## src/rtl/mux_rr_nch.sv

```systemverilog
// ---------------------------------------------------------------------------
// mux_rr_nch
//   N-channel to one registered output multiplexer with valid/ready
//   handshakes on both sides. Each cycle at most one input channel is
//   granted and its word is captured into the output register.
//
//   Build option:
//     MUX_RR_NCH_RR_EN defined   -> round-robin grant. The search starts one
//                                   past the last granted channel.
//     MUX_RR_NCH_RR_EN undefined -> fixed priority. The lowest index wins.
//   Both builds have the same ports, latency and handshake.
//
//   Handshake: a word moves across an interface on every cycle where its
//   valid and ready are both high. On the input side, rdy[i] is the
//   per-channel ready. Input rdy is combinational from v, m_ready and the
//   registered state. The output side (m/m_valid/m_ready) is fully
//   registered.
//
//   Ports:
//     clk      - clock, rising edge
//     reset    - synchronous, active-high reset
//     x        - channel data, channel i at x[i*W +: W]
//     v        - per-channel valid
//     rdy      - per-channel ready; at most one bit high
//     m        - registered output word
//     m_valid  - m holds an unconsumed word
//     m_ready  - downstream accepts m this cycle
//     sel      - index of the channel that sourced m
// ---------------------------------------------------------------------------
module mux_rr_nch #(
    parameter int W = 2,
    parameter int N = 2,
    parameter int S = 1
) (
    input  logic           clk,
    input  logic           reset,
    input  logic [N*W-1:0] x,
    input  logic [N-1:0]   v,
    output logic [N-1:0]   rdy,
    output logic [W-1:0]   m,
    output logic           m_valid,
    input  logic           m_ready,
    output logic [S-1:0]   sel
);

    logic [W-1:0] r_m;
    logic         r_m_valid;
    logic [S-1:0] r_sel;
`ifdef MUX_RR_NCH_RR_EN
    logic [S-1:0] r_ptr;
`endif

    logic         w_load;
    logic         w_take;
    logic         w_found;
    logic [S-1:0] w_gnt;
    logic [S-1:0] w_cand;
    logic [W-1:0] w_data;

    // The output register can accept a new word when it is empty or is being
    // drained this cycle.
    assign w_load = ~r_m_valid | m_ready;

    // Grant search. The first candidate in search order that has v set wins.
    always_comb begin
        w_found = 1'b0;
        w_gnt   = '0;
        w_cand  = '0;
        w_data  = '0;
`ifdef MUX_RR_NCH_RR_EN
        // Search order is ptr+1, ptr+2, ... wrapping mod N. The last visited
        // candidate is ptr itself. This lets a channel that is the only
        // requester win again.
        for (int k = 1; k <= N; k++) begin
            w_cand = S'((int'(r_ptr) + k) % N);
            if (!w_found && v[w_cand]) begin
                w_found = 1'b1;
                w_gnt   = w_cand;
                w_data  = x[int'(w_cand)*W +: W];
            end
        end
`else
        for (int k = 0; k < N; k++) begin
            w_cand = S'(k);
            if (!w_found && v[w_cand]) begin
                w_found = 1'b1;
                w_gnt   = w_cand;
                w_data  = x[int'(w_cand)*W +: W];
            end
        end
`endif
    end

    // Reset blocks the take. This keeps rdy low while reset is held.
    assign w_take = w_load & w_found & ~reset;

    always_comb begin
        rdy = '0;
        if (w_take) begin
            rdy[w_gnt] = 1'b1;
        end
    end

    always_ff @(posedge clk) begin
        if (reset) begin
            r_m       <= '0;
            r_m_valid <= 1'b0;
            r_sel     <= '0;
`ifdef MUX_RR_NCH_RR_EN
            r_ptr     <= S'(N - 1);
`endif
        end else if (w_load) begin
            if (w_take) begin
                r_m       <= w_data;
                r_sel     <= w_gnt;
                r_m_valid <= 1'b1;
`ifdef MUX_RR_NCH_RR_EN
                r_ptr     <= w_gnt;
`endif
            end else begin
                // Empty or drained with nothing offered. The last word and
                // its index stay visible.
                r_m_valid <= 1'b0;
            end
        end
    end

    assign m       = r_m;
    assign m_valid = r_m_valid;
    assign sel     = r_sel;

endmodule

```

## config.mk

```make
export PLATFORM = ihp-sg13g2
export DESIGN_NAME = mux_rr_nch
export DESIGN_NICKNAME = d
export VERILOG_FILES = /design/src/rtl/mux_rr_nch.sv
export SDC_FILE = /design/constraint.sdc
export NUM_CORES = 1
export LEC_CHECK = 0
export CAP_MARGIN = 20
export CORE_AREA = 35 35 98 101
export CTS_CLUSTER_DIAMETER = 150
export CTS_CLUSTER_SIZE = 6
export DETAILED_ROUTE_END_ITERATION = 16
export DIE_AREA = 0 0 133 136
export DONT_BUFFER_PORTS = 1
export HOLD_SLACK_MARGIN = 0.12
export PLACE_DENSITY_LB_ADDON = 0.2
export SYNTH_ARGS = -nofsm -noshare
export SYNTH_HDL_FRONTEND = slang
export SYNTH_SLANG_ARGS = --single-unit
```

## constraint.sdc

```tcl
create_clock -name clk -period 0.8 [get_ports clk]
set_input_delay 0.16 -clock clk [delete_from_list [all_inputs] [get_ports clk]]
set_output_delay 0.16 -clock clk [all_outputs]
set_load 0.02 [all_outputs]
```

==> results.md, run 1 <==
- **largest cells by area after synthesis** sg13g2_dfrbpq_1, sg13g2_a21oi_1, sg13g2_nor2_1
- **Tap Cells** 0
- **Ys Warns** 1
- **worst-margin pin slew** 0.172 ns
- **period utilization** 104%
- **GRT overflow** 0
- **Port-buffer cells** 0
- **final max-slew violation count** 0
- **number of hold violations in the final report** 0
- **Routed Wire Length** 1410 um
- **overall routing resource usage** 1.13%
- **Longest Clk Path Bufs** 2
- **synthesis-to-finish area growth** 44.3%
- **CP Data Required Time** 0.64 ns
- **switching pwr** 98.0 uW
- **RePlAce Congestion** 0.513
- **clock net sink count** 4
- **cell taking the most area after synthesis** sg13g2_dfrbpq_1
- **DRC violation count after routing** 0
- **share of power burned in the clock network** 25.6%
- **filler cell count** 297
- **sequential-to-total area share from yosys stat** 47.4%
- **violated checks** negative setup slack
- **H-Tree Level Count** 1
- **XOR/XNOR share of the synthesized area** 0%
- **data arrival time of the critical path** 0.67 ns
- **part of the total power dissipated in sequential elements** 60.1%
- **DIE AREA** 18,100 um2
- **maximum capacitance violations** 0
- **layout cell share with drive strength beyond 1** 27.7%
- **pins over their fanout limit** 0
- **x dimension of the die** 133 um
- **number of nets with antenna violations after routing** 0
- **setup repair after global routing missed its margin** true
- **I/O pin count** 15
- **run status** complete, but fails checks
- **final setup violation count** 3
- **reported leakage power** 199 nW
- **area inside the core boundary** 3800 um2
- **global-route wire length before repair** 1860 um
- **effective utilization at floorplan** 10.9%
- **Die Height** 136 um
- **total internal power** 396 uW
- **number of nets in the final layout** 58
- **wire length per cell after detailed routing** 30.0 um
- **synthesis-stage register bit count** 4
- **combinational family with the most area after synthesis** simple AND/OR/NAND/NOR gates
- **critical-path maximum fanout** 2
- **synthesized instance count** 27
- **Min-Delay Path Class** input port to flop
- **ANT cells** 0
- **Most used DFF post-synth** sg13g2_dfrbpq_1
- **Initial DRT Pass Iterations** 4
- **portion of netlist area occupied by mux cells** 0%
- **top-area cell type share of the netlist area** 47.4%
- **total placed cells including tap cells** 35
- **Via-to-Cell Ratio** 5.02
- **final design area excluding fillers** 597 um2
- **nature of the critical path startpoint** flop
- **Max IR drop VDD** 0.00164 V
- **number of global-route vias before repair** 255
- **TNS Setup** -0.0722 ns
- **non-filler instance count after layout** 47
- **kind of capture point of the worst setup path** primary output
- **headroom to the max-slew limit** 93.1%
- **maximum number of pins on one net before global-route repair** 7
- **Gate power share** 14.2%
- **Post-Syn Area per Cell** 15.3 um2
- **clock tree root driver cell** sg13g2_buf_2
- **total half-perimeter wirelength after legalization and detailed placement** 1150 um
- **post-synthesis simple-gate area fraction** 35.5%
- **least setup slack across all paths after layout** -0.0332 ns
- **maximum operating frequency** 1.20 GHz
- **Sequential cell area** 196 um2
- **number of DRC markers in iteration 0** 11
- **clock tree from TritonCTS** built
- **antenna violations before repair** 0
- **Tmin final** 0.833 ns
- **Pwr Density** 828 nW/um2
- **critical path class** flop to primary output
- **via total after detailed routing** 236
- **Switching Share** 19.8%
- **clock latency reported for the late side of the worst-skew pair** 0.14 ns
- **area used by multi-input combinational logic** 225 um2
- **post-synthesis instance area** 414 um2
- **largest clock skew in the final design** 0.000689 ns
- **post-synthesis compound-gate area fraction** 14.0%
- **post-synthesis cell type count** 15
- **most numerous cell types in the synthesized netlist** sg13g2_dfrbpq_1, sg13g2_a21oi_1, sg13g2_nor2_1
- **Core Rows** 16
- **clock slew at the register clock pins of the worst setup and hold paths** 0.03 ns
- **most used standard cell by instance count after synthesis** sg13g2_dfrbpq_1
- **number of buffers created by CTS** 3
- **total cell area at the placement stage** 474 um2
==> critical path, stage by stage (launching register included) <==
cell             delay (ns)
sg13g2_dfrbpq_1        0.17
sg13g2_nor2b_2         0.09
sg13g2_nor2_2          0.07
sg13g2_nand2_2         0.06
sg13g2_nor2_2          0.04
sg13g2_buf_2           0.10
==> cell usage in the layout (no fill, tap or decap), types with 2 or more instances in the layout <==
cell type and count:
sg13g2_nor2b_2 2, sg13g2_buf_1 11, sg13g2_nand2b_1 2, sg13g2_a21oi_1 2
sg13g2_buf_2 5, sg13g2_tiehi 4, sg13g2_nand3_1 2, sg13g2_nor2_2 2
sg13g2_dfrbpq_1 4, sg13g2_a22oi_1 2
==> stage by stage <==
| stage | total power, mW | utilization (%) | worst slack, ns | hold WS [ns] |
|---|---|---|---|---|
| after floorplan | 0.336 | - | 0.0218 | 0.213 |
| after global placement | 0.355 | 12.5 | 0.0227 | 0.221 |
| after detailed placement | 0.355 | 12.5 | 0.0228 | 0.219 |
| after CTS | 0.499 | 15.2 | -0.0582 | 0.151 |
| after global routing | 0.521 | 15.7 | -0.0907 | 0.151 |
| final | 0.494 | 15.7 | -0.0332 | 0.152 |
==> per-layer routing <==
layer | track usage (%) | up-vias | routed length (um)
Metal1 | - | 134 | -
Metal2 | 1.98 | 98 | 565
Metal3 | 2.48 | 4 | 822
Metal4 | 0 | 0 | 22
Metal5 | 0 | - | 0
==> power by group through the flow <==
stage,Combinational (mW),Sequential [mW],Clock [mW]
finish,0.0703,0.297,0.127
global route,0.0785,0.299,0.143
CTS,0.0677,0.299,0.133
detailed placement,0.0539,0.301,0
global placement,0.0542,0.301,0
floorplan,0.0324,0.304,0
==> logic make-up after synthesis <==
logic type,after synthesis
other,1
AND/OR/NAND/NOR,15
flip-flops,4
buffers and inverters,1
AO/OA/AOI/OAI,6
==> sequential cells by signal, summed over array words and instances, names as in the netlist <==
name     count
m            2
m_valid      1
sel          1
==> what timing repair did <==
item | in CTS | in global routing
hold buffers | 1 | 0
gates resized for setup | 5 | 1
hold endpoints to repair | 2 | 0
endpoints found under the setup margin | 2 | 3
pin swaps | 2 | 4
setup buffers | 6 | 2
cloned | 0 | 0
==> worst paths after layout <==
check | start | endpoint | slack, ns | cells after the start
setup reg to reg | m_valid | sel | -0.03 | 8
hold reg to reg | sel | sel | 0.38 | 2
setup / recovery | m_valid | rdy[1] | -0.03 | 5
hold / removal | reset | sel | 0.15 | 2
==> cell type report <==
| cell class | count | area share [%] |
|---|---|---|
| clock buffers | 3 | 4.56 |
| inverters | 1 | 0.912 |
| multi-input cells | 21 | 37.7 |
| flip-flops and latches | 4 | 32.8 |
| tie cells | 4 | 4.86 |
| repair buffers | 14 | 19.1 |
No activity file was read; power rests on OpenSTA's default activity.
==> inputs of run 2 (changes only) <==
--- a/config.mk
+++ b/config.mk
@@ -12,6 +12,7 @@
 export DETAILED_ROUTE_END_ITERATION = 16
 export DIE_AREA = 0 0 133 136
 export DONT_BUFFER_PORTS = 1
+export GPL_TIMING_DRIVEN = 0
 export HOLD_SLACK_MARGIN = 0.12
 export PLACE_DENSITY_LB_ADDON = 0.2
 export SYNTH_ARGS = -nofsm -noshare
==> results.md, run 2 (synthesis gave the netlist of run 1 again) <==
- **global-route wire length before repair** 1850 um
- **reported leakage power** 204 nW
- **Port-buffer cells** 0
- **violated checks** negative setup slack
- **Hold Worst Slack** 0.170 ns
- **largest clock skew in the final design** 0.000281 ns
- **placement-stage worst setup slack** -0.117 ns
- **Pwr Density** 930 nW/um2
- **highest-count cells in the layout ignoring fill and taps** sg13g2_tiehi, sg13g2_a21oi_1, sg13g2_buf_2, sg13g2_dfrbpq_1, sg13g2_buf_1
- **worst reg-to-reg path cell count** 4
- **nature of the critical path startpoint** flop
- **clock slew at the register clock pins of the worst setup and hold paths** 0.03 ns
- **Core Rows** 16
- **launch point of the worst path** m_valid
- **x dimension of the die** 133 um
- **clock net sink count** 4
- **pins over their fanout limit** 0
- **endpoint of the worst-slack reg-to-reg timing path** m[0]
- **headroom to the max-slew limit** 90.2%
- **clock tree root driver cell** sg13g2_buf_2
- **Metal4 Use GR** 0%
- **Metal2 usage** 1.98%
- **Switching Share** 19.4%
- **kind of capture point of the worst setup path** primary output
- **RePlAce Congestion** 0.514
- **Routed Wire Length** 1390 um
- **run status** complete, but fails checks
- **maximum number of pins on one net before global-route repair** 7
- **switching pwr** 93.2 uW
- **number of nets with antenna violations after routing** 0
- **maximum operating frequency** 1.15 GHz
- **Longest Clk Path Bufs** 2
- **worst reg2reg setup slack** -0.03 ns
- **critical path class** flop to primary output
- **clock tree from TritonCTS** built
- **layer with the highest usage after global routing** Metal3
- **worst-margin pin slew** 0.245 ns
- **critical path capture point** rdy[1]
- **total half-perimeter wirelength after legalization and detailed placement** 1140 um
- **DIE AREA** 18,100 um2
- **final setup violation count** 3
- **number of flip-flops in the largest register** 2
- **least setup slack across all paths after layout** -0.0680 ns
- **layout cell share with drive strength beyond 1** 29.7%
- **fraction of Metal3 tracks used by global routing** 2.46%
- **critical-path maximum fanout** 3
- **data arrival time of the critical path** 0.71 ns
- **period utilization** 109%
- **total internal power** 387 uW
- **effective utilization at floorplan** 10.9%
- **ANT cells** 0
- **number of global-route vias before repair** 238
- **clock latency reported for the late side of the worst-skew pair** 0.14 ns
- **H-Tree Level Count** 1
- **Min-Delay Path Class** input port to flop
- **number of hold violations in the final report** 0
- **DRC violation count after routing** 0
- **Initial DRT Pass Iterations** 1
- **number of DRC markers in iteration 0** 0
- **wire length per cell after detailed routing** 37.6 um
- **part of the total power dissipated in sequential elements** 63.7%
- **Tap Cells** 0
- **area inside the core boundary** 3800 um2
- **final max-slew violation count** 0
- **maximum capacitance violations** 0
- **setup repair after global routing missed its margin** true
- **overall routing resource usage** 1.13%
- **Via-to-Cell Ratio** 5.46
- **GRT overflow** 0
- **number of nets in the final layout** 48
- **Die Height** 136 um
- **synthesis-to-finish area growth** 25.0%
- **Tmin final** 0.868 ns
- **launch instance of the worst register-to-register path** m_valid
- **I/O pin count** 15
- **number of buffers created by CTS** 3
- **Gate power share** 10.2%
- **antenna violations before repair** 0
- **Max IR drop VDD** 0.00543 V
- **most common cell after layout, fill and taps aside** sg13g2_tiehi
- **share of power burned in the clock network** 26.1%
- **via total after detailed routing** 202
- **CP Data Required Time** 0.64 ns
-- run 2: cell types whose count changed in the layout (fill, tap and decap cells not counted), sizes merged --
cell	delta
buf	-10
-- run 2: final cells by class --
type / instances / area [um2]
fill: 303 / 3290
tie: 4 / 29.0
clock buffer: 3 / 27.2
sequential: 4 / 198
timing repair buffer: 4 / 38.1
multi-input combinational: 21 / 220
inverter: 1 / 5.44
-- run 2: power by group through the flow --
stage	Combinational, mW	Sequential, mW	Clock, mW
finish	0.0490	0.306	0.125
global route	0.0547	0.309	0.139
CTS	0.0492	0.309	0.132
detailed placement	0.0390	0.310	0
global placement	0.0389	0.309	0
floorplan	0.0324	0.304	0
-- run 2: critical path: stages (launching register included) --
cell             delay (ns)
sg13g2_dfrbpq_2        0.22
sg13g2_nor2b_2         0.11
sg13g2_nor2_2          0.07
sg13g2_nand2_2         0.06
sg13g2_nor2_2          0.11
-- run 2: stage by stage --
stage                     instance area (um2)  TNS, ns  power, mW  util, %  cells
after floorplan                           435        0      0.336        -     30
after global placement                    435   -0.198      0.348     11.5     30
after detailed placement                  435   -0.205      0.349     11.5     30
after CTS                                 517   -0.220      0.489     13.6     37
after global routing                      517   -0.301      0.503     13.6     37
final                                     517   -0.134      0.481     13.6     37
-- run 2: how the worst min path moves through the flow --
stage | startpoint | end | cells after the start
after floorplan | reset | m[1] | 1
after global placement | reset | m_valid | 1
after detailed placement | reset | m_valid | 1
after CTS | x[2] | m[0] | 2
after global routing | x[2] | m[0] | 2
final | x[2] | m[0] | 2
-- run 2: routing by layer --
| layer | vias to the layer above | wire, um |
|---|---|---|
| Metal1 | 113 | - |
| Metal2 | 87 | 549 |
| Metal3 | 2 | 837 |
| Metal4 | 0 | 6 |
| Metal5 | - | 0 |
-- run 2: repair_timing --
item	CTS	global route
hold endpoints to repair	2	0
hold buffers	1	0
resized for setup	5	0
setup buffers	3	0
setup endpoints to repair	4	3
pin swaps	3	2
==> inputs of run 3 (changes only) <==
==> constraint.sdc (replaced) <==
create_clock -name clk -period 1.1 [get_ports clk]
set_input_delay 0.22 -clock clk [delete_from_list [all_inputs] [get_ports clk]]
set_output_delay 0.22 -clock clk [all_outputs]
set_load 0.02 [all_outputs]
==> results.md, run 3 (synthesis gave the netlist of run 1 again) <==
- **run status** complete, no violations
- **x dimension of the die** 133 um
- **maximum capacitance violations** 0
- **worst-path cell chain** nor2b_1 > nor2_1 > nand2_1 > nor2_2
- **maximum number of pins on one net before global-route repair** 8
- **area inside the core boundary** 3800 um2
- **slowest cell delay on critical path** 0.21 ns
- **Die Height** 136 um
- **Tap Cells** 0
- **total internal power** 277 uW
- **ANT cells** 0
- **period utilization** 93.7%
- **wire length per cell after detailed routing** 38.9 um
- **kind of capture point of the worst setup path** primary output
- **final max-slew violation count** 0
- **Sequential cell area** 198 um2
- **least setup slack across all paths after layout** 0.0696 ns
- **worst-margin pin slew** 0.244 ns
- **DRC violation count after routing** 0
- **placement-stage worst setup slack** 0.123 ns
- **total half-perimeter wirelength after legalization and detailed placement** 1140 um
- **number of global-route vias before repair** 212
- **clock tree root driver cell** sg13g2_buf_2
- **effective utilization at floorplan** 10.9%
- **part of the total power dissipated in sequential elements** 65.2%
- **number of DRC markers in iteration 0** 1
- **Initial DRT Pass Iterations** 4
- **overall routing resource usage** 1.05%
- **total buffers and inverters traversed by the critical path** 0
- **GRT overflow** 0
- **synthesis-to-finish area growth** 13.2%
- **TNS Setup** 0 ns
- **number of nets in the final layout** 44
- **critical path class** flop to primary output
- **Switching Share** 18.9%
- **number of hold buffers added after CTS** 0
- **Port-buffer cells** 0
- **number of flip-flops in the largest register** 2
- **nature of the critical path startpoint** flop
- **H-Tree Level Count** 1
- **number of nets with antenna violations after routing** 0
- **Tmin final** 1.03 ns
- **Min-Delay Path Class** input port to flop
- **Longest Clk Path Bufs** 2
- **clock latency reported for the late side of the worst-skew pair** 0.14 ns
- **Crit path max-delay family** simple AND/OR/NAND/NOR gates
- **Pwr Density** 729 nW/um2
- **I/O pin count** 15
- **Core Rows** 16
- **critical-path maximum fanout** 3
- **final setup violation count** 0
- **highest-count cells in the layout ignoring fill and taps** sg13g2_tiehi, sg13g2_a21oi_1, sg13g2_buf_2, sg13g2_dfrbpq_1
- **via total after detailed routing** 189
- **global-route wire length before repair** 1660 um
- **largest clock skew in the final design** 0.000505 ns
- **CP Data Required Time** 0.88 ns
- **number of post-CTS setup repair buffers** 0
- **pins over their fanout limit** 0
- **data arrival time of the critical path** 0.81 ns
- **Via-to-Cell Ratio** 5.73
- **headroom to the max-slew limit** 90.3%
- **filler cell count** 299
- **RePlAce Congestion** 0.514
- **share of power burned in the clock network** 26.4%
- **reported leakage power** 207 nW
- **clock tree from TritonCTS** built
- **worst reg2reg setup slack** 0.27 ns
- **DIE AREA** 18,100 um2
- **Gate power share** 8.3%
- **switching pwr** 64.6 uW
- **setup repair after global routing missed its margin** false
- **maximum operating frequency** 0.970 GHz
- **number of hold violations in the final report** 0
- **Max IR drop VDD** 0.000569 V
- **CP max-delay cell** sg13g2_dfrbpq_2
- **area used by multi-input combinational logic** 209 um2
- **Routed Wire Length** 1290 um
- **clock net sink count** 4
- **antenna violations before repair** 0
- **number of buffers created by CTS** 3
- **most common cell after layout, fill and taps aside** sg13g2_tiehi
- **clock slew at the register clock pins of the worst setup and hold paths** 0.03 ns
- **layout cell share with drive strength beyond 1** 24.2%
==> run 3: cell types whose count changed in the layout (fill, tap and decap cells not counted), sizes merged <==
cell | previous run | this run
buf | 6 | 3
dlygate4sd3 | 1 | 0
==> run 3: final timing paths <==
kind | from | to | cells past startpoint
setup / recovery | m_valid | rdy[1] | 4
setup reg to reg | m_valid | m[0] | 4
hold reg to reg | m[1] | m[1] | 2
hold / removal | reset | m_valid | 1
==> run 3: routing by layer <==
layer	share of wire, %	vias up	wire length [um]	track usage (%)
Metal5	0	-	0	0
Metal4	0	0	0	0
Metal3	65	0	830	2.48
Metal2	35	84	455	1.57
Metal1	-	105	-	-
==> run 3: metrics by stage <==
| stage | cells | power [mW] | utilization (%) | hold WS (ns) | area [um2] |
|---|---|---|---|---|---|
| 2_1_floorplan | 30 | 0.244 | - | 0.273 | 435 |
| 3_3_place_gp | 30 | 0.253 | 11.5 | 0.281 | 435 |
| 3_5_place_dp | 30 | 0.254 | 11.5 | 0.279 | 435 |
| 4_1_cts | 33 | 0.348 | 12.3 | 0.131 | 466 |
| 5_1_grt | 33 | 0.358 | 12.3 | 0.130 | 468 |
| 6_report | 33 | 0.341 | 12.3 | 0.134 | 468 |
==> run 3: timing repair <==
action	4_1_cts	5_1_grt
pin swaps	0	1
endpoints found under the setup margin	1	1
resized for setup	1	1
==> run 3: cell type report <==
cell class / instances / share of cell area [%]
Sequential cell: 4 / 42.2
Tie cell: 4 / 6.20
Multi-Input combinational cell: 21 / 44.6
Clock buffer: 3 / 5.81
Inverter: 1 / 1.16
==> run 3: power groups by stage <==
stage / clock network [mW] / logic (mW) / registers (mW)
3_5_place_dp: 0 / 0.0284 / 0.225
4_1_cts: 0.0957 / 0.0287 / 0.223
3_3_place_gp: 0 / 0.0283 / 0.225
5_1_grt: 0.101 / 0.0317 / 0.225
6_report: 0.0903 / 0.0285 / 0.223
2_1_floorplan: 0 / 0.0236 / 0.221
